The PDK used here is ASAP7 with modified .lib files: the timing, capacitance and power values were changed, while the .lef, .gds and wire RC files are unchanged. All results below are for the modified .lib, and differ from what the original PDK gives.

<file path="src/rtl/sr_counter_ctrl.sv">
// Run controller and count state for a WIDTH-bit counter built from clocked SR cells.
// Produces set/reset excitation vectors that move each cell from its present to its next value.
module sr_counter_ctrl #(
  parameter int WIDTH = 4
) (
  input  logic             clk,
  input  logic             rst,
  input  logic             start,
  input  logic             stop,
  input  logic             load,
  input  logic [WIDTH-1:0] load_val,
  input  logic [WIDTH-1:0] limit,
  input  logic             up_dn,
  input  logic             one_shot,
  output logic [WIDTH-1:0] count,
  output logic [WIDTH-1:0] s_vec,
  output logic [WIDTH-1:0] r_vec,
  output logic             busy,
  output logic             tc,
  output logic             done
);

  typedef enum logic [1:0] {IDLE, RUN, PAUSE, DONE} state_t;

  state_t           state_q, state_d;
  logic [WIDTH-1:0] count_q, count_d;
  logic             busy_q, busy_d;
  logic             done_q, done_d;

  logic             at_term;
  logic [WIDTH-1:0] wrap_val;
  logic [WIDTH-1:0] step_val;

  always_comb begin
    at_term  = up_dn ? (count_q >= limit) : (count_q == '0);
    wrap_val = up_dn ? '0 : limit;
    step_val = up_dn ? (count_q + 1'b1) : (count_q - 1'b1);
  end

  always_comb begin
    state_d = state_q;
    count_d = count_q;
    if (rst) begin
      state_d = IDLE;
      count_d = '0;
    end else begin
      unique case (state_q)
        IDLE: begin
          if (!stop) begin
            if (load)       count_d = load_val;
            else if (start) state_d = RUN;
          end
        end
        RUN: begin
          // Load is deliberately ignored while running.
          if (stop)          state_d = PAUSE;
          else if (!at_term) count_d = step_val;
          else if (!one_shot) count_d = wrap_val;
          else               state_d = DONE;
        end
        PAUSE: begin
          if (!stop) begin
            if (load)       count_d = load_val;
            else if (start) state_d = RUN;
          end
        end
        DONE: begin
          if (!stop) begin
            if (load) begin
              count_d = load_val;
              state_d = IDLE;
            end else if (start) begin
              count_d = wrap_val;
              state_d = RUN;
            end
          end
        end
        default: state_d = IDLE;
      endcase
    end
    busy_d = (state_d == RUN);
    done_d = (state_d == DONE);
  end

  always_ff @(posedge clk) begin
    if (rst) begin
      state_q <= IDLE;
      count_q <= '0;
      busy_q  <= 1'b0;
      done_q  <= 1'b0;
    end else begin
      state_q <= state_d;
      count_q <= count_d;
      busy_q  <= busy_d;
      done_q  <= done_d;
    end
  end

  // Set only bits rising 0->1, reset only bits falling 1->0, so S and R are never both high.
  assign s_vec = count_d & ~count_q;
  assign r_vec = ~count_d & count_q;

  assign tc    = (state_q == RUN) && at_term && !stop && !rst;
  assign count = count_q;
  assign busy  = busy_q;
  assign done  = done_q;

endmodule

</file>
<file path="config.mk">
export PLATFORM = asap7
export DESIGN_NAME = sr_counter_ctrl
export DESIGN_NICKNAME = d
export VERILOG_FILES = /design/src/rtl/sr_counter_ctrl.sv
export SDC_FILE = /design/constraint.sdc
export NUM_CORES = 1
export LEC_CHECK = 0
export BUFFER_PORTS_ARGS = -buffer_cell BUFx2_ASAP7_75t_R
export CORE_MARGIN = 1
export CORE_UTILIZATION = 53
export CORNER = WC
export DETAILED_ROUTE_END_ITERATION = 8
export GPL_TIMING_DRIVEN = 0
export HOLD_SLACK_MARGIN = 5.0
export PLACE_DENSITY = 0.86
export SLEW_MARGIN = 20
export SYNTH_ARGS = -nofsm -noshare
export SYNTH_HDL_FRONTEND = slang
export SYNTH_SLANG_ARGS = --single-unit
export WC_NLDM_LIB_FILES = /design/modified/asap7sc7p5t_AO_RVT_SS_nldm_211120.lib /design/modified/asap7sc7p5t_INVBUF_RVT_SS_nldm_220122.lib /design/modified/asap7sc7p5t_OA_RVT_SS_nldm_211120.lib /design/modified/asap7sc7p5t_SIMPLE_RVT_SS_nldm_211120.lib /design/modified/asap7sc7p5t_SEQ_RVT_SS_nldm_220123.lib
</file>
<file path="constraint.sdc">
# times in ps, capacitances in fF
create_clock -name clk -period 780 [get_ports clk]
set_input_delay 78 -clock clk [delete_from_list [all_inputs] [get_ports clk]]
set_output_delay 78 -clock clk [all_outputs]
set_load 2 [all_outputs]
</file>
<file path="asap7_excerpts/config.mk">
# Excerpt of asap7/config.mk
# A value set with ?= is a default, which the design's own settings replace.
export DONT_USE_CELLS          = *x1p*_ASAP7* *xp*_ASAP7*
export DONT_USE_CELLS          += SDF* ICG*
export IO_PLACER_H             ?= M4
export IO_PLACER_V             ?= M5
export MIN_ROUTING_LAYER       ?= M2
export MIN_CLK_ROUTING_LAYER   ?= M4
export MAX_ROUTING_LAYER       ?= M7
</file>
<file path="asap7_excerpts/tech.lef">
# Excerpt of asap7/lef/asap7_tech_1x_201209.lef
LAYER M2
  TYPE ROUTING ;
  DIRECTION HORIZONTAL ;
  WIDTH 0.018 ;
  PITCH 0.045 0.036 ;
END M2
LAYER M3
  TYPE ROUTING ;
  DIRECTION VERTICAL ;
  PITCH 0.036 ;
  WIDTH 0.018 ;
END M3
LAYER M4
  TYPE ROUTING ;
  DIRECTION HORIZONTAL ;
  PITCH 0.048 ;
  WIDTH 0.024 ;
END M4
LAYER M5
  TYPE ROUTING ;
  DIRECTION VERTICAL ;
  PITCH 0.048 ;
  WIDTH 0.024 ;
END M5
LAYER M6
  TYPE ROUTING ;
  DIRECTION HORIZONTAL ;
  PITCH 0.064 ;
  WIDTH 0.032 ;
END M6
LAYER M7
  TYPE ROUTING ;
  DIRECTION VERTICAL ;
  PITCH 0.064 ;
  WIDTH 0.032 ;
  TYPE ROUTING ;
  DIRECTION VERTICAL ;
END M7
# Excerpt of asap7/lef/asap7sc7p5t_28_R_1x_220121a.lef
SITE asap7sc7p5t
  CLASS CORE ;
  SIZE 0.054 BY 0.270 ;
END asap7sc7p5t
</file>
<file path="asap7_excerpts/setRC.tcl">
# Excerpt of asap7/setRC.tcl
# kohm/um and fF/um, for estimates until the routed wires are extracted.
set_layer_rc -layer M2 -resistance 4.62311E-02 -capacitance 1.84542E-01
set_layer_rc -layer M3 -resistance 3.63251E-02 -capacitance 1.53955E-01
set_layer_rc -layer M4 -resistance 2.03083E-02 -capacitance 1.89434E-01
set_layer_rc -layer M5 -resistance 1.93005E-02 -capacitance 1.71593E-01
set_layer_rc -layer M6 -resistance 1.18619E-02 -capacitance 1.76146E-01
set_layer_rc -layer M7 -resistance 1.25311E-02 -capacitance 1.47030E-01
set_wire_rc -signal -resistance 3.23151E-02 -capacitance 1.73323E-01
set_wire_rc -clock -resistance 5.13971E-02 -capacitance 1.44549E-01
</file>
<file path="asap7_excerpts/modified/cells.lib">
/* modified .lib (not the original values) */
/* An excerpt, not the whole library; the values are the modified ones that the flow read. It holds,
   for a selection of cell families, the type with the most instances after synthesis of run 1. Some
   cells of the worst setup path after layout of run 1 are included. Some of that path's arcs have
   their delay table, with only the index points near the path's slews and loads. Of an arc's
   conditions, only those that set its delay on the path are kept. The other tables are samples, cut
   to their first index points. All files have the units and conditions of the first. Everything
   else is left out. */
/* /design/modified/asap7sc7p5t_AO_RVT_SS_nldm_211120.lib (modified) */
library (asap7sc7p5t_AO_RVT_SS_nldm_211120) {
  delay_model : table_lookup;
  capacitive_load_unit (1,ff);
  leakage_power_unit : "1pW";
  time_unit : "1ps";
  voltage_unit : "1V";
  nom_voltage : 0.63;
  lu_table_template (delay_template_7x7_x1) {
    variable_1 : input_net_transition;
    variable_2 : total_output_net_capacitance;
  }
  power_lut_template (power_template_7x7_x1) {
    variable_1 : input_transition_time;
    variable_2 : total_output_net_capacitance;
  }
  cell (AO21x1_ASAP7_75t_R) {
    area : 0.08748;
    leakage_power () {
      value : 2138.06;
    }
    pin (Y) {
      direction : output;
      function : "(A1 * A2) + (B)";
      max_capacitance : 46.08;
      internal_power () {
        related_pin : "B";
        when : "(!A1 * !A2)";
        rise_power (power_template_7x7_x1) {
          index_1 ("5, 10");
          index_2 ("0.72, 1.44, 2.88");
          values ( \
            "0.111466, 0.115123, 0.117917", \
            "0.108237, 0.112035, 0.115094" \
          );
        }
      }
    }
    pin (A1) {
      direction : input;
      capacitance : 0.488781;
    }
    pin (A2) {
      direction : input;
      capacitance : 0.501839;
    }
    pin (B) {
      direction : input;
      capacitance : 0.502684;
    }
  }
  cell (AOI21x1_ASAP7_75t_R) {
    area : 0.11664;
    pin (Y) {
      direction : output;
      function : "(!A1 * !B) + (!A2 * !B)";
      max_capacitance : 23.04;
      timing () {
        related_pin : "A2";
        timing_sense : negative_unate;
        timing_type : combinational;
        cell_rise (delay_template_7x7_x1) {
          index_1 ("10, 20");
          index_2 ("0.36, 0.72");
          values ( \
            "14.6029, 17.0669", \
            "17.2452, 19.7632" \
          );
        }
      }
    }
    pin (A1) {
      direction : input;
      capacitance : 0.977977;
    }
    pin (A2) {
      direction : input;
      capacitance : 0.841084;
    }
    pin (B) {
      direction : input;
      capacitance : 1.01303;
    }
  }
}
/* /design/modified/asap7sc7p5t_INVBUF_RVT_SS_nldm_220122.lib (modified) */
library (asap7sc7p5t_INVBUF_RVT_SS_nldm_211120) {
  lu_table_template (delay_template_7x7_x1) {
    variable_1 : input_net_transition;
    variable_2 : total_output_net_capacitance;
  }
  cell (BUFx2_ASAP7_75t_R) {
    area : 0.0729;
    leakage_power () {
      value : 2357.38;
    }
    pin (Y) {
      direction : output;
      function : "A";
      max_capacitance : 92.16;
    }
    pin (A) {
      direction : input;
      capacitance : 0.57741;
    }
  }
  cell (BUFx3_ASAP7_75t_R) {
    area : 0.08748;
    pin (Y) {
      direction : output;
      function : "A";
      max_capacitance : 92.16;
      timing () {
        related_pin : "A";
        timing_sense : positive_unate;
        timing_type : combinational;
        cell_fall (delay_template_7x7_x1) {
          index_1 ("20, 40, 80");
          index_2 ("1.44, 2.88");
          values ( \
            "31.5907, 35.1501", \
            "38.8912, 42.4235", \
            "50.0156, 53.8866" \
          );
        }
      }
    }
    pin (A) {
      direction : input;
      capacitance : 0.669986;
    }
  }
  cell (INVx1_ASAP7_75t_R) {
    area : 0.04374;
    leakage_power () {
      value : 926.377;
    }
    pin (Y) {
      direction : output;
      function : "!A";
      max_capacitance : 46.08;
      timing () {
        related_pin : "A";
        timing_sense : negative_unate;
        timing_type : combinational;
        cell_rise (delay_template_7x7_x1) {
          index_1 ("5, 10");
          index_2 ("0.72, 1.44, 2.88");
          values ( \
            "9.83667, 14.4771, 23.6399", \
            "11.5884, 16.2608, 25.4342" \
          );
        }
      }
    }
    pin (A) {
      direction : input;
      capacitance : 0.486163;
    }
  }
}
/* /design/modified/asap7sc7p5t_OA_RVT_SS_nldm_211120.lib (modified) */
library (asap7sc7p5t_OA_RVT_SS_nldm_211120) {
  lu_table_template (delay_template_7x7_x1) {
    variable_1 : input_net_transition;
    variable_2 : total_output_net_capacitance;
  }
  power_lut_template (power_template_7x7_x1) {
    variable_1 : input_transition_time;
    variable_2 : total_output_net_capacitance;
  }
  cell (OA211x2_ASAP7_75t_R) {
    area : 0.11664;
    leakage_power () {
      value : 1593.75;
    }
    pin (Y) {
      direction : output;
      function : "(A1 * B * C) + (A2 * B * C)";
      max_capacitance : 92.16;
      internal_power () {
        related_pin : "C";
        when : "(!A1 * A2 * B)";
        rise_power (power_template_7x7_x1) {
          index_1 ("5, 10, 20");
          index_2 ("1.44, 2.88");
          values ( \
            "0.201886, 0.207176", \
            "0.200936, 0.206242", \
            "0.199265, 0.204992" \
          );
        }
      }
    }
    pin (A1) {
      direction : input;
      capacitance : 0.393691;
    }
    pin (A2) {
      direction : input;
      capacitance : 0.418821;
    }
    pin (B) {
      direction : input;
      capacitance : 0.3175;
    }
    pin (C) {
      direction : input;
      capacitance : 0.326386;
    }
  }
  cell (OA33x2_ASAP7_75t_R) {
    area : 0.1458;
    pin (Y) {
      direction : output;
      function : "(A1 * B1) + (A1 * B2) + (A1 * B3) + (A2 * B1) + (A2 * B2) + (A2 * B3) + (A3 * B1) + (A3 * B2) + (A3 * B3)";
      max_capacitance : 92.16;
      timing () {
        related_pin : "A1";
        timing_sense : positive_unate;
        timing_type : combinational;
        when : "(!A2 * !A3 * B1 * B2 * !B3)";
        cell_fall (delay_template_7x7_x1) {
          index_1 ("40, 80");
          index_2 ("1.44, 2.88");
          values ( \
            "78.1363, 86.0593", \
            "86.1594, 94.0394" \
          );
        }
      }
    }
    pin (A1) {
      direction : input;
      capacitance : 0.413659;
    }
    pin (A2) {
      direction : input;
      capacitance : 0.389136;
    }
    pin (A3) {
      direction : input;
      capacitance : 0.44283;
    }
    pin (B1) {
      direction : input;
      capacitance : 0.441381;
    }
    pin (B2) {
      direction : input;
      capacitance : 0.424218;
    }
    pin (B3) {
      direction : input;
      capacitance : 0.472653;
    }
  }
}
/* /design/modified/asap7sc7p5t_SIMPLE_RVT_SS_nldm_211120.lib (modified) */
library (asap7sc7p5t_SIMPLE_RVT_SS_nldm_211120) {
  lu_table_template (delay_template_7x7_x1) {
    variable_1 : input_net_transition;
    variable_2 : total_output_net_capacitance;
  }
  cell (AND2x2_ASAP7_75t_R) {
    area : 0.08748;
    leakage_power () {
      value : 2371.38;
    }
    pin (Y) {
      direction : output;
      function : "(A * B)";
      max_capacitance : 92.16;
    }
    pin (A) {
      direction : input;
      capacitance : 0.384847;
    }
    pin (B) {
      direction : input;
      capacitance : 0.421734;
    }
  }
  cell (AND4x2_ASAP7_75t_R) {
    area : 0.11664;
    pin (Y) {
      direction : output;
      function : "(A * B * C * D)";
      max_capacitance : 92.16;
      timing () {
        related_pin : "D";
        timing_sense : positive_unate;
        timing_type : combinational;
        cell_fall (delay_template_7x7_x1) {
          index_1 ("20, 40");
          index_2 ("2.88, 5.76");
          values ( \
            "60.324, 73.0765", \
            "72.1968, 84.8865" \
          );
        }
      }
    }
    pin (A) {
      direction : input;
      capacitance : 0.474649;
    }
    pin (B) {
      direction : input;
      capacitance : 0.438725;
    }
    pin (C) {
      direction : input;
      capacitance : 0.435604;
    }
    pin (D) {
      direction : input;
      capacitance : 0.450803;
    }
  }
  cell (FAx1_ASAP7_75t_R) {
    area : 0.20412;
    leakage_power () {
      value : 3046.51;
    }
    pin (CON) {
      direction : output;
      function : "(!A * !B) + (!A * !CI) + (!B * !CI)";
      max_capacitance : 46.08;
      timing () {
        related_pin : "A";
        timing_sense : negative_unate;
        timing_type : combinational;
        cell_rise (delay_template_7x7_x1) {
          index_1 ("5, 10, 20");
          index_2 ("0.72, 1.44");
          values ( \
            "34.2484, 45.2049", \
            "36.249, 47.2389", \
            "39.7828, 50.8117" \
          );
        }
      }
    }
    pin (SN) {
      direction : output;
      function : "(A * B * !CI) + (A * !B * CI) + (!A * B * CI) + (!A * !B * !CI)";
      max_capacitance : 46.08;
    }
    pin (A) {
      direction : input;
      capacitance : 1.42921;
    }
    pin (B) {
      direction : input;
      capacitance : 1.5638;
    }
    pin (CI) {
      direction : input;
      capacitance : 1.18668;
    }
  }
  cell (NAND2x1_ASAP7_75t_R) {
    area : 0.08748;
    leakage_power () {
      value : 734.328;
    }
    pin (Y) {
      direction : output;
      function : "(!A) + (!B)";
      max_capacitance : 46.08;
      timing () {
        related_pin : "A";
        timing_sense : negative_unate;
        timing_type : combinational;
        cell_rise (delay_template_7x7_x1) {
          index_1 ("5, 10, 20");
          index_2 ("0.72, 1.44");
          values ( \
            "16.6058, 21.8713", \
            "18.4298, 23.7405", \
            "22.3544, 27.6329" \
          );
        }
      }
    }
    pin (A) {
      direction : input;
      capacitance : 0.906401;
    }
    pin (B) {
      direction : input;
      capacitance : 0.905955;
    }
  }
  cell (NOR2x1_ASAP7_75t_R) {
    area : 0.08748;
    leakage_power () {
      value : 1771.81;
    }
    pin (Y) {
      direction : output;
      function : "(!A * !B)";
      max_capacitance : 46.08;
      timing () {
        related_pin : "A";
        timing_sense : negative_unate;
        timing_type : combinational;
        cell_rise (delay_template_7x7_x1) {
          index_1 ("5, 10");
          index_2 ("0.72, 1.44, 2.88");
          values ( \
            "13.8053, 18.4089, 27.5156", \
            "15.421, 20.0588, 29.2029" \
          );
        }
      }
    }
    pin (A) {
      direction : input;
      capacitance : 0.855587;
    }
    pin (B) {
      direction : input;
      capacitance : 0.869645;
    }
  }
  cell (OR3x1_ASAP7_75t_R) {
    area : 0.08748;
    leakage_power () {
      value : 925.34;
    }
    pin (Y) {
      direction : output;
      function : "(A) + (B) + (C)";
      max_capacitance : 46.08;
    }
    pin (A) {
      direction : input;
      capacitance : 0.450327;
    }
    pin (B) {
      direction : input;
      capacitance : 0.41894;
    }
    pin (C) {
      direction : input;
      capacitance : 0.419368;
    }
  }
  cell (OR5x1_ASAP7_75t_R) {
    area : 0.11664;
    pin (Y) {
      direction : output;
      function : "(A) + (B) + (C) + (D) + (E)";
      max_capacitance : 46.08;
      timing () {
        related_pin : "B";
        timing_sense : positive_unate;
        timing_type : combinational;
        cell_fall (delay_template_7x7_x1) {
          index_1 ("10, 20, 40, 80");
          index_2 ("0.72, 1.44");
          values ( \
            "100.34, 111.344", \
            "103.093, 114.123", \
            "108.814, 119.864", \
            "121.215, 132.282" \
          );
        }
      }
    }
    pin (A) {
      direction : input;
      capacitance : 0.396108;
    }
    pin (B) {
      direction : input;
      capacitance : 0.356486;
    }
    pin (C) {
      direction : input;
      capacitance : 0.355219;
    }
    pin (D) {
      direction : input;
      capacitance : 0.356269;
    }
    pin (E) {
      direction : input;
      capacitance : 0.386769;
    }
  }
  cell (XNOR2x2_ASAP7_75t_R) {
    area : 0.16038;
    leakage_power () {
      value : 3804.75;
    }
    pin (Y) {
      direction : output;
      function : "(A * B) + (!A * !B)";
      max_capacitance : 92.16;
      timing () {
        related_pin : "A";
        timing_sense : positive_unate;
        timing_type : combinational;
        when : "B";
        cell_rise (delay_template_7x7_x1) {
          index_1 ("5, 10");
          index_2 ("1.44, 2.88, 5.76");
          values ( \
            "48.0166, 56.8781, 72.1892", \
            "50.0093, 58.8739, 74.1865" \
          );
        }
      }
    }
    pin (A) {
      direction : input;
      capacitance : 0.730775;
    }
    pin (B) {
      direction : input;
      capacitance : 0.695621;
    }
  }
}
/* /design/modified/asap7sc7p5t_SEQ_RVT_SS_nldm_220123.lib (modified) */
library (asap7sc7p5t_SEQ_RVT_SS_nldm_220123) {
  lu_table_template (delay_template_7x7) {
    variable_1 : input_net_transition;
    variable_2 : total_output_net_capacitance;
  }
  power_lut_template (passive_power_template_7x1) {
    variable_1 : input_transition_time;
  }
  cell (DFFHQNx1_ASAP7_75t_R) {
    area : 0.2916;
    leakage_power () {
      value : 2518.59;
    }
    pin (QN) {
      direction : output;
      function : "IQN";
      max_capacitance : 46.08;
      timing () {
        related_pin : "CLK";
        timing_sense : non_unate;
        timing_type : rising_edge;
        cell_fall (delay_template_7x7) {
          index_1 ("20, 40");
          index_2 ("1.44, 2.88");
          values ( \
            "149.649, 173.326", \
            "162.007, 185.69" \
          );
        }
      }
    }
    pin (CLK) {
      direction : input;
      capacitance : 0.531499;
      internal_power () {
        when : "(!D * !QN)";
        fall_power (passive_power_template_7x1) {
          index_1 ("5, 10, 20");
          values ( \
            "0.518997, 0.516579, 0.511867" \
          );
        }
      }
    }
    pin (D) {
      direction : input;
      capacitance : 0.624424;
    }
    ff (IQN,IQNN) {
      clocked_on : "CLK";
      next_state : "!D";
    }
  }
}
</file>
(results with the modified .lib)
After elaboration in Yosys (flattened, before gate mapping)
Index checks and enable logic that the tools add are counted.
{ "word_totals": {"reg_bits": 8, "wordCells": 47, "out_inout_bits": 15} }
{ "op_classes": {"muxes": 23, "magnitude_cmp": 1, "addsub": 2, "n_eq_ne": 5, "n_bitwise": 4, "reduce_logical": 8} }
{ "op_table": {"columns": ["cell", "count"], "rows": [
  ["4-bit 2-to-1 mux", 11],
  ["2-bit 2-to-1 mux", 9],
  ["4-bit one-hot mux with 3 select lines", 1],
  ["4-bit bitwise AND", 2],
  ["4-bit NOT", 2],
  ["2-bit equality test, second input constant", 3],
  ["2-bit one-hot mux with 3 select lines", 1],
  ["4-bit by 1-bit adder with 4-bit output, second input constant", 1],
  ["2-bit by 1-bit equality test with 1-bit output, second input constant", 2],
  ["4-bit greater-or-equal comparator", 1],
  ["4-bit logical NOT", 1],
  ["4-bit by 1-bit subtractor with 4-bit output, second input constant", 1],
  ["1-bit logical AND", 3],
  ["1-bit logical NOT", 2],
  ["2-bit logical NOT", 1],
  ["2-bit OR reduction", 1],
  ["1-bit 2-to-1 mux", 1]
]} }

Longest topological paths before layout
Gate-level depths: netlist of run 1.
{ "logic_depth": {"depth_word": 8, "mapped_depth": 9, "depth_no_buf": 7} }

Worst setup path before layout of run 1
Ideal clock, no wire load.
{ "synth_timing": {"path_kind": "reg2reg", "start": "reg count_q[0] (netlist: count[0])", "end": "reg count_q[2] (netlist: count[2])", "stages_incl_launch_ff": 9, "path_slack_ps": 65.1, "t_arrival_ps": 664.4, "t_required_ps": 729.5, "period_less_slack_ps": 714.9, "path_cell_list": "DFFHQNx1 -> INVx2 -> FAx1 -> XNOR2x2 -> XNOR2x2 -> OR4x1 -> OAI22x1 -> OR2x2 -> BUFx2"} }
{ "synth_via": {"elab_chain_cells": 6, "elab_cells_between_ends": 10} }
{ "synth_rtl": {"columns": ["item", "line_no", "rtl"], "rows": [
  ["start: declaration", "26", "logic [WIDTH-1:0] count_q, count_d;"],
  ["start signal: assignment", "93", "count_q <= count_d;"],
  ["4-bit by 1-bit subtractor with 4-bit output (tied with other cells)", "37", "step_val = up_dn ? (count_q + 1'b1) : (count_q - 1'b1);"],
  ["4-bit 2-to-1 mux / 1-bit 2-to-1 mux (equally long branches)", "37, 35", null],
  ["4-bit 2-to-1 mux (*)", "57", "else if (!at_term) count_d = step_val;"],
  ["4-bit 2-to-1 mux (*)", "56", "if (stop) state_d = PAUSE;"],
  ["4-bit one-hot mux with 3 select lines (*)", "47", "unique case (state_q)"],
  ["4-bit 2-to-1 mux (*)", "43", "if (rst) begin"]
]} }
Every way passes the cells marked *; elsewhere a longest branch is shown, timed or not.
A chain may end at the register's enable or synchronous reset.

Worst setup path in the final report of run 1
{ "layout_timing": {"start": "reg count_q[0] (netlist: count[0])", "end": "out s_vec[3]"} }
{ "layout_via": {"elab_chain_cells": 7, "elab_cells_between_ends": 11} }
{ "layout_rtl": {"columns": ["item", "line_no", "rtl"], "rows": [
  ["4-bit by 1-bit subtractor with 4-bit output (tied with other cells)", "37", null],
  ["4-bit 2-to-1 mux / 1-bit 2-to-1 mux (equally long branches)", "37, 35", null],
  ["4-bit 2-to-1 mux (*)", "57", null],
  ["4-bit 2-to-1 mux (*)", "56", null],
  ["4-bit one-hot mux with 3 select lines (*)", "47", null],
  ["4-bit 2-to-1 mux (*)", "43", null],
  ["4-bit bitwise AND (*)", "100", "assign s_vec = count_d & ~count_q;"],
  ["end: declaration", "16", "output logic [WIDTH-1:0] s_vec,"]
]} }
Marks and branches as above.

Cells and area after synthesis of run 1, for the excerpt's cell types
{ "synth_cell_usage": {"columns": ["cell_type", "count", "area_um2"], "rows": [
  ["INVx1", 14, 0.612],
  ["DFFHQNx1", 8, 2.333],
  ["AO21x1", 8, 0.700],
  ["NOR2x1", 8, 0.700],
  ["OA211x2", 7, 0.816],
  ["AND2x2", 7, 0.612],
  ["AOI21x1", 6, 0.700],
  ["NAND2x1", 6, 0.525],
  ["OR3x1", 6, 0.525],
  ["BUFx2", 5, 0.364],
  ["XNOR2x2", 3, 0.481],
  ["OR5x1", 3, 0.350],
  ["AND4x2", 2, 0.233],
  ["FAx1", 1, 0.204],
  ["OA33x2", 1, 0.146],
  ["BUFx3", 1, 0.087],
  ["other types (20)", 44, 5.307],
  ["total", 130, 14.697]
]} }

Worst setup path after layout of run 1, arc by arc
With extracted wires. A load is pins plus wire; the timer also models wire resistance, so a delay can differ from the table's value at that load.
{ "layout_launch": {"path_kind": "reg2out", "launch_clk_at_ps": 63.6} }
{ "layout_path_arcs": {"columns": ["cell_type", "pins", "edges", "wire_delay_in_ps", "in_slew_ps", "fanout", "load_cap_fF", "cell_delay_ps"], "rows": [
  ["DFFHQNx1", "CLK to QN", "rise to fall", 0.0, 34.5, 4, 2.68, 179.0],
  ["OA211x2", "C to Y", "fall to fall", 0.2, 96.6, 2, 1.06, 97.8],
  ["OR5x1", "B to Y", "fall to fall", 0.1, 26.3, 1, 0.51, 101.6],
  ["AND4x2", "D to Y", "fall to fall", 0.0, 36.1, 5, 4.49, 76.7],
  ["OA33x2", "A1 to Y", "fall to fall", 0.6, 49.1, 2, 1.55, 80.5],
  ["BUFx3", "A to Y", "fall to fall", 0.2, 30.7, 2, 1.57, 35.8],
  ["AOI21x1", "A2 to Y", "fall to rise", 0.1, 13.9, 1, 0.68, 17.8],
  ["BUFx3", "A to Y", "rise to rise", 0.0, 34.1, 1, 2.11, 35.2]
]} }
{ "layout_path_end": {"t_arrival_ps": 689.5, "t_required_ps": 702.0, "path_slack_ps": 12.5} }

(results with the modified .lib)
==> results of run 1 <==
worst min path at each step:
stage	start	to	slack, ps	cells after the start
after floorplan	rst	state_q[1]	63	1
after global placement	rst	state_q[1]	97	2
after detailed placement	rst	state_q[1]	98	2
after CTS	rst	state_q[1]	16	2
after global routing	rst	state_q[1]	16	2
final	rst	state_q[1]	15	2
stage by stage:
step / setup WS (ps) / hold slack (ps) / power, mW
2_1_floorplan: 65.1 / 62.7 / 0.0244
3_3_place_gp: 22.9 / 97.1 / 0.0278
3_5_place_dp: 15.1 / 97.9 / 0.0281
4_1_cts: 4.56 / 16.5 / 0.0350
5_1_grt: -5.65 / 15.9 / 0.0365
6_report: 12.5 / 15.3 / 0.0354
power by group through the flow:
stage                     registers [mW]  clock network, mW  logic (mW)
after global placement            0.0128                  0      0.0151
after floorplan                   0.0127                  0      0.0116
after global routing              0.0121            0.00734      0.0170
final                             0.0121            0.00688      0.0164
after CTS                         0.0121            0.00687      0.0160
after detailed placement          0.0128                  0      0.0153
layer usage:
| layer | vias to the layer above | track usage [%] | share of wire [%] |
|---|---|---|---|
| M7 | - | 0 | 0 |
| M6 | 0 | 0 | 0 |
| M5 | 0 | 3.41 | 4.8 |
| M4 | 16 | 3.09 | 14 |
| M3 | 115 | 17.0 | 49 |
| M2 | 770 | 17.9 | 32 |
| M1 | 564 | - | - |
registers in the layout (all words and copies together), names as in the netlist:
signal / flops
busy: 1
state_q: 2
count: 4
done: 1
kinds of logic (layout without fill, tap and decap cells):
family / after synthesis / count (layout) / synth area share, %
compound gates: 41 / 41 / 33.8
flops: 8 / 8 / 15.9
xor+xnor: 4 / 4 / 4.46
simple gates: 52 / 52 / 34.4
buf+inv: 24 / 68 / 10.0
fa+ha+maj: 1 / 1 / 1.39
cell usage after synthesis (all sizes together):
cell type   n  area [um^2]
NAND2       6        0.525
AND5        1        0.117
NOR3        3        0.481
NOR2        8        0.700
AO33        1        0.146
OA31        1        0.219
AO32        2        0.233
XNOR2       4        0.656
DFFHQN      8         2.33
OR5         3        0.350
BUF         8        0.744
OA33        1        0.146
OA21        6        0.612
AOI221      1        0.204
AO31        1        0.233
AND3        5        0.452
AOI21       6        0.700
OR3         6        0.525
OR2         4        0.350
AOI22       1        0.146
OR4         5        0.510
FA          1        0.204
INV        16        0.729
OAI21       3        0.350
AND2        7        0.612
AND4        4        0.437
AO21        8        0.700
OAI22       2        0.292
OA211       7        0.816
OA222       1        0.175
cell type report:
| cell class | instances | area [um^2] |
|---|---|---|
| tap | 38 | 1.11 |
| timing repair buffer | 42 | 3.13 |
| inverter | 16 | 0.773 |
| fill | 156 | 7.81 |
| multi-input combinational | 98 | 10.9 |
| clock buffer | 3 | 0.219 |
| buffer | 7 | 0.598 |
| sequential | 8 | 2.33 |
timing repair:
item,CTS,global route
endpoints found under the hold margin,0,0
cloned,0,0
setup buffers,8,5
endpoints found under the setup margin,6,5
hold buffers,0,0
gates resized for setup,1,5
pin swaps,6,9
worst reg2reg max path, stage delays in order (launching register included):
cell and delay, ps:
DFFHQNx1 164, BUFx3 62, OR3x1 62, OR2x2 59
AND4x2 106, BUFx2 51, OA222x2 67, AND2x2 58
==> impl_metrics.json, run 1 <==
{
  "path_cells": "OA211x2, OR5x1, AND4x2, OA33x2, BUFx3, AOI21x1, BUFx3",
  "synth_seq_cells": 8,
  "clk_pin_slew_ps": 35,
  "worstMarginPinSlew_ps": 103,
  "rr_worst_depth": 7,
  "syn-instance-count": 130,
  "ir_drop_mv": 1.45,
  "io_pins": 30,
  "clockBufferDepth": 2,
  "wl_m2_um": 113,
  "die_h_um": 7.27,
  "fin_setup_tns_ps": 0,
  "die_w_um": 7.27,
  "finalHoldViolations": 0,
  "critPathCapture": "s_vec[3]",
  "cts_tree": "built",
  "stdcell_area_um2": 19.1,
  "dp_hpwl_um": 268,
  "max-cap-violations": 0,
  "grt_pass1_wl_um": 573,
  "start_util_pct": 54.7,
  "grt_max_degree": 11,
  "status": "complete, no violations",
  "power.internal_mw": 0.0232,
  "grt_pass1_vias": 1350,
  "rows": 19,
  "p_seq_share_pct": 34.2,
  "area_growth_pct": 29.7,
  "wire_per_inst_um": 1.67,
  "post-route-period-util_pct": 98.4,
  "clk_latency_ps": 64,
  "p_sw_share_pct": 33.6,
  "syn_nets": 146,
  "wl_m3_um": 174,
  "crit_top_cell": "BUFx3",
  "switchingPower_mw": 0.0119,
  "p_leak_nw": 276,
  "layout_min_cycle_time_ps": 768,
  "ant_nets": 0,
  "synth_area_um2": 14.7,
  "initialDrtViolationCount": 28,
  "wirelength_um": 353,
  "cpPeakStageDelay_ps": 179,
  "htreeDepth": 1,
  "nNetsFinal": 192,
  "setup-violations-final": 0,
  "drcViolationCount": 0,
  "drt-pass1-iter-count": 3,
  "drive_above_1_share_pct": 51.7,
  "utilization_pct": 70.9,
  "cts_buffers": 3,
  "via_per_inst": 6.91,
  "ys_seq_area_share_pct": 15.9,
  "post_dp_cell_area_um2": 17.9,
  "port_buffers": 29,
  "dp.cells": 197,
  "die-area_um2": 52.8,
  "grt_util_all_layers_pct": 8.48,
  "fmaxAchievable_mhz": 1300,
  "worst_clock_skew_ps": 6.86,
  "cp.arrival_ps": 690,
  "mostFrequentLayoutCells": "BUFx2 (45), INVx1 (13), NOR2x1 (8), AO21x1 (8), DFFHQNx1 (8)",
  "slew_violations": 0,
  "reg2reg_setup_slack_ps": 115,
  "yosysWarningCount": 1,
  "clk_root_buffer_cell": "BUFx2",
  "reg2reg_to": "busy",
  "synth_cell_types": 36,
  "rsz0062_at_grt": "yes",
  "pwr-share-clk_pct": 19.4,
  "routed-wl-m4_um": 48,
  "clock-sinks": 8,
  "crit_type": "flip-flop to primary output",
  "vias": 1465,
  "grt.overflow.total": 0,
  "postSynthAreaPerCell_um2": 0.113,
  "critPathBufInv": 2,
  "n_antenna_cell": 0,
  "slew_headroom_pct": 68.0,
  "worstSetupPathDepth": 7,
  "worst_hold_path_type": "primary input to flip-flop",
  "worst_setup_path_end_kind": "primary output",
  "fin_cells": 212,
  "crit_path_top_delay_cell": "DFFHQNx1",
  "reg2reg_from": "count[2]",
  "crit_start": "count[0]",
  "critPathTopFamily": "compound AO/OA/AOI/OAI gates",
  "critical_path_required_ps": 702,
  "power_frac_comb_pct": 46.4,
  "setup.worst_path.start_class": "flip-flop",
  "path_max_fanout": 5,
  "gp_congestion": 0.479,
  "cellPowerDensity_nw_per_um2": 1860,
  "core_um2": 26.9,
  "final_common_cell": "BUFx2"
}
No activity file was read; power rests on OpenSTA's default activity.
==> inputs of run 2 (changes only) <==
BUFFER_PORTS_ARGS = -buffer_cell BUFx3_ASAP7_75t_R   (was -buffer_cell BUFx2_ASAP7_75t_R)
(results with the modified .lib)
==> run 2 against run 1 <==
Total power increased by 2.4%. Clock-buffer cell count unchanged. Critical path depth rose by 2. Global-route usage barely moved. First-iteration DRC count up 14%. Via count decreased by 0.75%. Combinational power grew 6%. Fmax decreased by 0.14%. Design area increased by 2.8%. Clock power down 2%. Flip-flop and latch count unchanged. Critical endpoint is now s_vec[2].
==> impl_metrics.json, run 2 (synthesis gave the netlist of run 1 again) <==
{
  "status": "complete, no violations",
  "cp.arrival_ps": 691,
  "core_um2": 26.9,
  "clockBufferDepth": 2,
  "area_growth_pct": 33.2,
  "grt_util_all_layers_pct": 8.52,
  "power_frac_comb_pct": 47.9,
  "io_pins": 30,
  "setup.worst_path.start_class": "flip-flop",
  "mostFrequentLayoutCells": "BUFx3 (31), BUFx2 (22), INVx1 (13)",
  "final-seq-area_um2": 2.33,
  "dp_slack_ps": 18.7,
  "die-area_um2": 52.8,
  "drive_above_1_share_pct": 52.3,
  "die_h_um": 7.27,
  "final_common_cell": "BUFx3",
  "cts_tree": "built",
  "rsz0062_at_grt": "yes",
  "routed-wl-m4_um": 47,
  "port_buffers": 29,
  "n_fill_cell": 146,
  "path_max_fanout": 8,
  "clk_pin_slew_ps": 33,
  "p_leak_nw": 301,
  "pwr-share-clk_pct": 18.7,
  "crit_type": "flip-flop to primary output",
  "largest_reg_flops": 4,
  "wire_per_inst_um": 1.62,
  "initialDrtViolationCount": 32,
  "slew_violations": 0,
  "start_util_pct": 54.7,
  "p_seq_share_pct": 33.4,
  "stdcell_area_um2": 19.6,
  "ir_drop_mv": 1.19,
  "clock-sinks": 8,
  "wl_m2_um": 109,
  "post_dp_cell_area_um2": 18.3,
  "multiInputGateArea_um2": 10.9,
  "worstMarginPinSlew_ps": 104,
  "p_sw_share_pct": 32.9,
  "worst_clock_skew_ps": 6.44,
  "ant_nets": 0,
  "gp_congestion": 0.503,
  "critical_path_required_ps": 702,
  "htreeDepth": 1,
  "n_antenna_cell": 0,
  "post-route-period-util_pct": 98.5,
  "grt_pass1_wl_um": 577,
  "worst_hold_path_type": "primary input to flip-flop",
  "slew_headroom_pct": 67.6,
  "cts_buffers": 3,
  "worst_slack_ps": 11.4,
  "die_w_um": 7.27,
  "finalHoldViolations": 0,
  "routed.top_layer": "M5",
  "vias": 1454,
  "power.internal_mw": 0.0240,
  "drcViolationCount": 0,
  "wl_m3_um": 176,
  "wirelength_um": 347,
  "worst_setup_path_end_kind": "primary output",
  "via_per_inst": 6.79,
  "dp_hpwl_um": 272,
  "setup-violations-final": 0,
  "clk_latency_ps": 64,
  "grt_pass1_vias": 1326,
  "fmaxAchievable_mhz": 1300,
  "nNetsFinal": 194,
  "grt_max_degree": 11,
  "clk_root_buffer_cell": "BUFx2",
  "hold_buffers": 0,
  "max-cap-violations": 0,
  "grt.overflow.total": 0,
  "cellPowerDensity_nw_per_um2": 1850,
  "drt-pass1-iter-count": 4,
  "switchingPower_mw": 0.0119,
  "layout_min_cycle_time_ps": 769,
  "rows": 19
}
-- run 2: worst paths after layout --
kind / start / end / slack, ps / cells after the start
worst max-delay path: count[1] / s_vec[2] / 11 / 9
worst min-delay path: rst / state_q[1] / 17 / 2
worst max register to register: count[1] / count[2] / 115 / 9
worst min register to register: count[0] / count[0] / 200 / 2
-- run 2: power by group through the flow --
stage | Combinational (mW) | Clock [mW] | Sequential, mW
final | 0.0174 | 0.00677 | 0.0121
after detailed placement | 0.0160 | 0 | 0.0128
after global placement | 0.0158 | 0 | 0.0128
after CTS | 0.0168 | 0.00680 | 0.0121
after floorplan | 0.0116 | 0 | 0.0127
after global routing | 0.0180 | 0.00712 | 0.0121
-- run 2: worst max-delay path, stage by stage, from the launching register on --
cell	delay, ps
DFFHQNx1	154
BUFx6f	47
INVx5	15
FAx1	43
XNOR2x2	100
XNOR2x2	61
OR4x1	86
OAI22x1	41
OA21x2	49
BUFx3	29
-- run 2: layout make-up --
class,instances,area share (%)
tap,38,5.66
sequential,8,11.9
buffer,7,3.05
timing repair buffer,44,18.6
multi-input combinational,98,55.6
clock buffer,3,1.12
inverter,16,4.02
-- run 2: repair_timing --
action | 4_1_cts | 5_1_grt
endpoints found under the setup margin | 5 | 4
setup buffers | 7 | 8
resized for setup | 1 | 3
pin swaps | 4 | 10
-- run 2: metal layers --
layer / global-route usage (%) / vias to the layer above
M7: 0 / -
M6: 0 / 0
M5: 3.07 / 0
M4: 3.01 / 17
M3: 17.9 / 119
M2: 17.4 / 751
M1: - / 567
-- run 2: through the flow --
stage	cells	power (mW)	hold slack, ps	utilization, %	setup TNS (ps)
floorplan	130	0.0244	62.7	-	0
global placement	197	0.0286	91.9	68.3	0
detailed placement	197	0.0288	92.3	68.3	0
CTS	207	0.0357	16.9	71.1	0
global route	214	0.0373	16.8	72.9	-14.9
finish	214	0.0363	17.5	72.9	0
==> inputs of run 3 (changes only) <==
RECOVER_POWER = 50   (was not set)
(results with the modified .lib)
==> run 3 against run 2 <==
Sequential share of layout area about the same. Wire length unchanged. Fmax about the same. Clock power about the same. Flip-flop and latch count unchanged. Non-clock buffer count unchanged. Cell count unchanged. Critical path type unchanged. Critical endpoint unchanged. Largest cell class unchanged.
==> impl_metrics.json, run 3 (synthesis gave the netlist of run 1 again) <==
{
  "status": "complete, no violations",
  "clk_latency_ps": 64,
  "holdWs_ps": 17.5,
  "slew_headroom_pct": 67.6,
  "port_buffers": 29,
  "rsz0062_at_grt": "yes",
  "die_h_um": 7.27,
  "post_dp_cell_area_um2": 18.3,
  "core_um2": 26.9,
  "area_growth_pct": 33.0,
  "drive_above_1_share_pct": 52.3,
  "slew_violations": 0,
  "cts_tree": "built",
  "via_per_inst": 6.79,
  "gp_congestion": 0.503,
  "ant_nets": 0,
  "grt_pass1_wl_um": 577,
  "clockBufferDepth": 2,
  "cellPowerDensity_nw_per_um2": 1850,
  "vias": 1454,
  "grtUsagem2_pct": 17.4,
  "setup-violations-final": 0,
  "fin_cells": 214,
  "worstMarginPinSlew_ps": 104,
  "wirelength_um": 347,
  "ir_drop_mv": 1.19,
  "post-route-period-util_pct": 98.5,
  "finalHoldViolations": 0,
  "grt.busiest_layer": "M3",
  "utilization_pct": 72.8,
  "clock-sinks": 8,
  "n_antenna_cell": 0,
  "p_leak_nw": 299,
  "die-area_um2": 52.8,
  "setup.worst_path.start_class": "flip-flop",
  "worst_hold_path_type": "primary input to flip-flop",
  "start_util_pct": 54.7,
  "cp.arrival_ps": 691,
  "mostFrequentLayoutCells": "BUFx3 (29), BUFx2 (24), INVx1 (13)",
  "n_fill_cell": 147,
  "grtUsagem4_pct": 3.01,
  "largest_reg_flops": 4,
  "nNetsFinal": 194,
  "wire_per_inst_um": 1.62,
  "drcViolationCount": 0,
  "layout_min_cycle_time_ps": 769,
  "critical_path_required_ps": 702,
  "max-cap-violations": 0,
  "grt_util_all_layers_pct": 8.52,
  "stdcell_area_um2": 19.6,
  "dp.cells": 197,
  "clk_root_buffer_cell": "BUFx2",
  "fmaxAchievable_mhz": 1300,
  "grt.overflow.total": 0,
  "worst_clock_skew_ps": 6.44,
  "fin_setup_tns_ps": 0,
  "cts_buffers": 3,
  "drt-pass1-iter-count": 4,
  "htreeDepth": 1,
  "grt_max_degree": 11,
  "hold_buffers": 0,
  "grt_util_m3_pct": 17.9,
  "worst_setup_path_end_kind": "primary output",
  "dp_hpwl_um": 272,
  "final_common_cell": "BUFx3",
  "die_w_um": 7.27,
  "clk_pin_slew_ps": 33,
  "rows": 19,
  "io_pins": 30,
  "initialDrtViolationCount": 32,
  "path_max_fanout": 8,
  "grt_pass1_vias": 1326,
  "crit_type": "flip-flop to primary output"
}
==> run 3: changes by cell type in the layout (fill, tap and decap cells not counted) <==
cell / before / now
BUFx3: 31 / 29
BUFx2: 22 / 24
==> run 3: layout make-up <==
cell class	count	area (um^2)	area share (%)
inverters	16	0.787	4.03
flip-flops and latches	8	2.33	11.9
clock buffers	3	0.219	1.12
plain buffers	7	0.598	3.06
well taps	38	1.11	5.67
multi-input cells	98	10.9	55.7
repair buffers	44	3.62	18.5
==> run 3: critical path, cell delays in order, from the launching register on <==
cell and delay (ps):
DFFHQNx1 154, BUFx6f 47, INVx5 15, FAx1 43, XNOR2x2 100, XNOR2x2 61, OR4x1 86, OAI22x1 41
OA21x2 49, BUFx3 29
==> run 3: power breakdown <==
group / switching (mW) / internal (mW) / leakage, nW
combinational: 0.00770 / 0.00938 / 278
sequential: 0.000282 / 0.0118 / 16.8
clock: 0.00395 / 0.00282 / 3.54
total: 0.0119 / 0.0240 / 299
==> run 3: routing by layer <==
metal / routed length [um] / share of wire [%] / vias up
M4: 47 / 14 / 17
M2: 109 / 31 / 751
M5: 13 / 3.7 / 0
M1: - / - / 567
M7: 0 / 0 / -
M6: 0 / 0 / 0
M3: 176 / 51 / 119
==> run 3: what timing repair did <==
action                     in CTS  in global routing
setup buffers                   7                  8
pin swaps                       4                 10
setup endpoints to repair       5                  4
resized for setup               1                  3
==> run 3: metrics by stage <==
step           power [mW]  setup WS (ps)
2_1_floorplan      0.0244           65.1
3_3_place_gp       0.0286           24.9
3_5_place_dp       0.0288           18.7
4_1_cts            0.0357          0.950
5_1_grt            0.0373          -10.5
6_report           0.0362           11.4
==> run 3: path summary, 6_finish.rpt <==
path / from / to / slack [ps] / cells after the start
worst max-delay path: count[1] / s_vec[2] / 11 / 9
worst max register to register: count[1] / count[2] / 115 / 9
worst min-delay path: rst / state_q[1] / 17 / 2
worst min register to register: count[0] / count[0] / 200 / 2
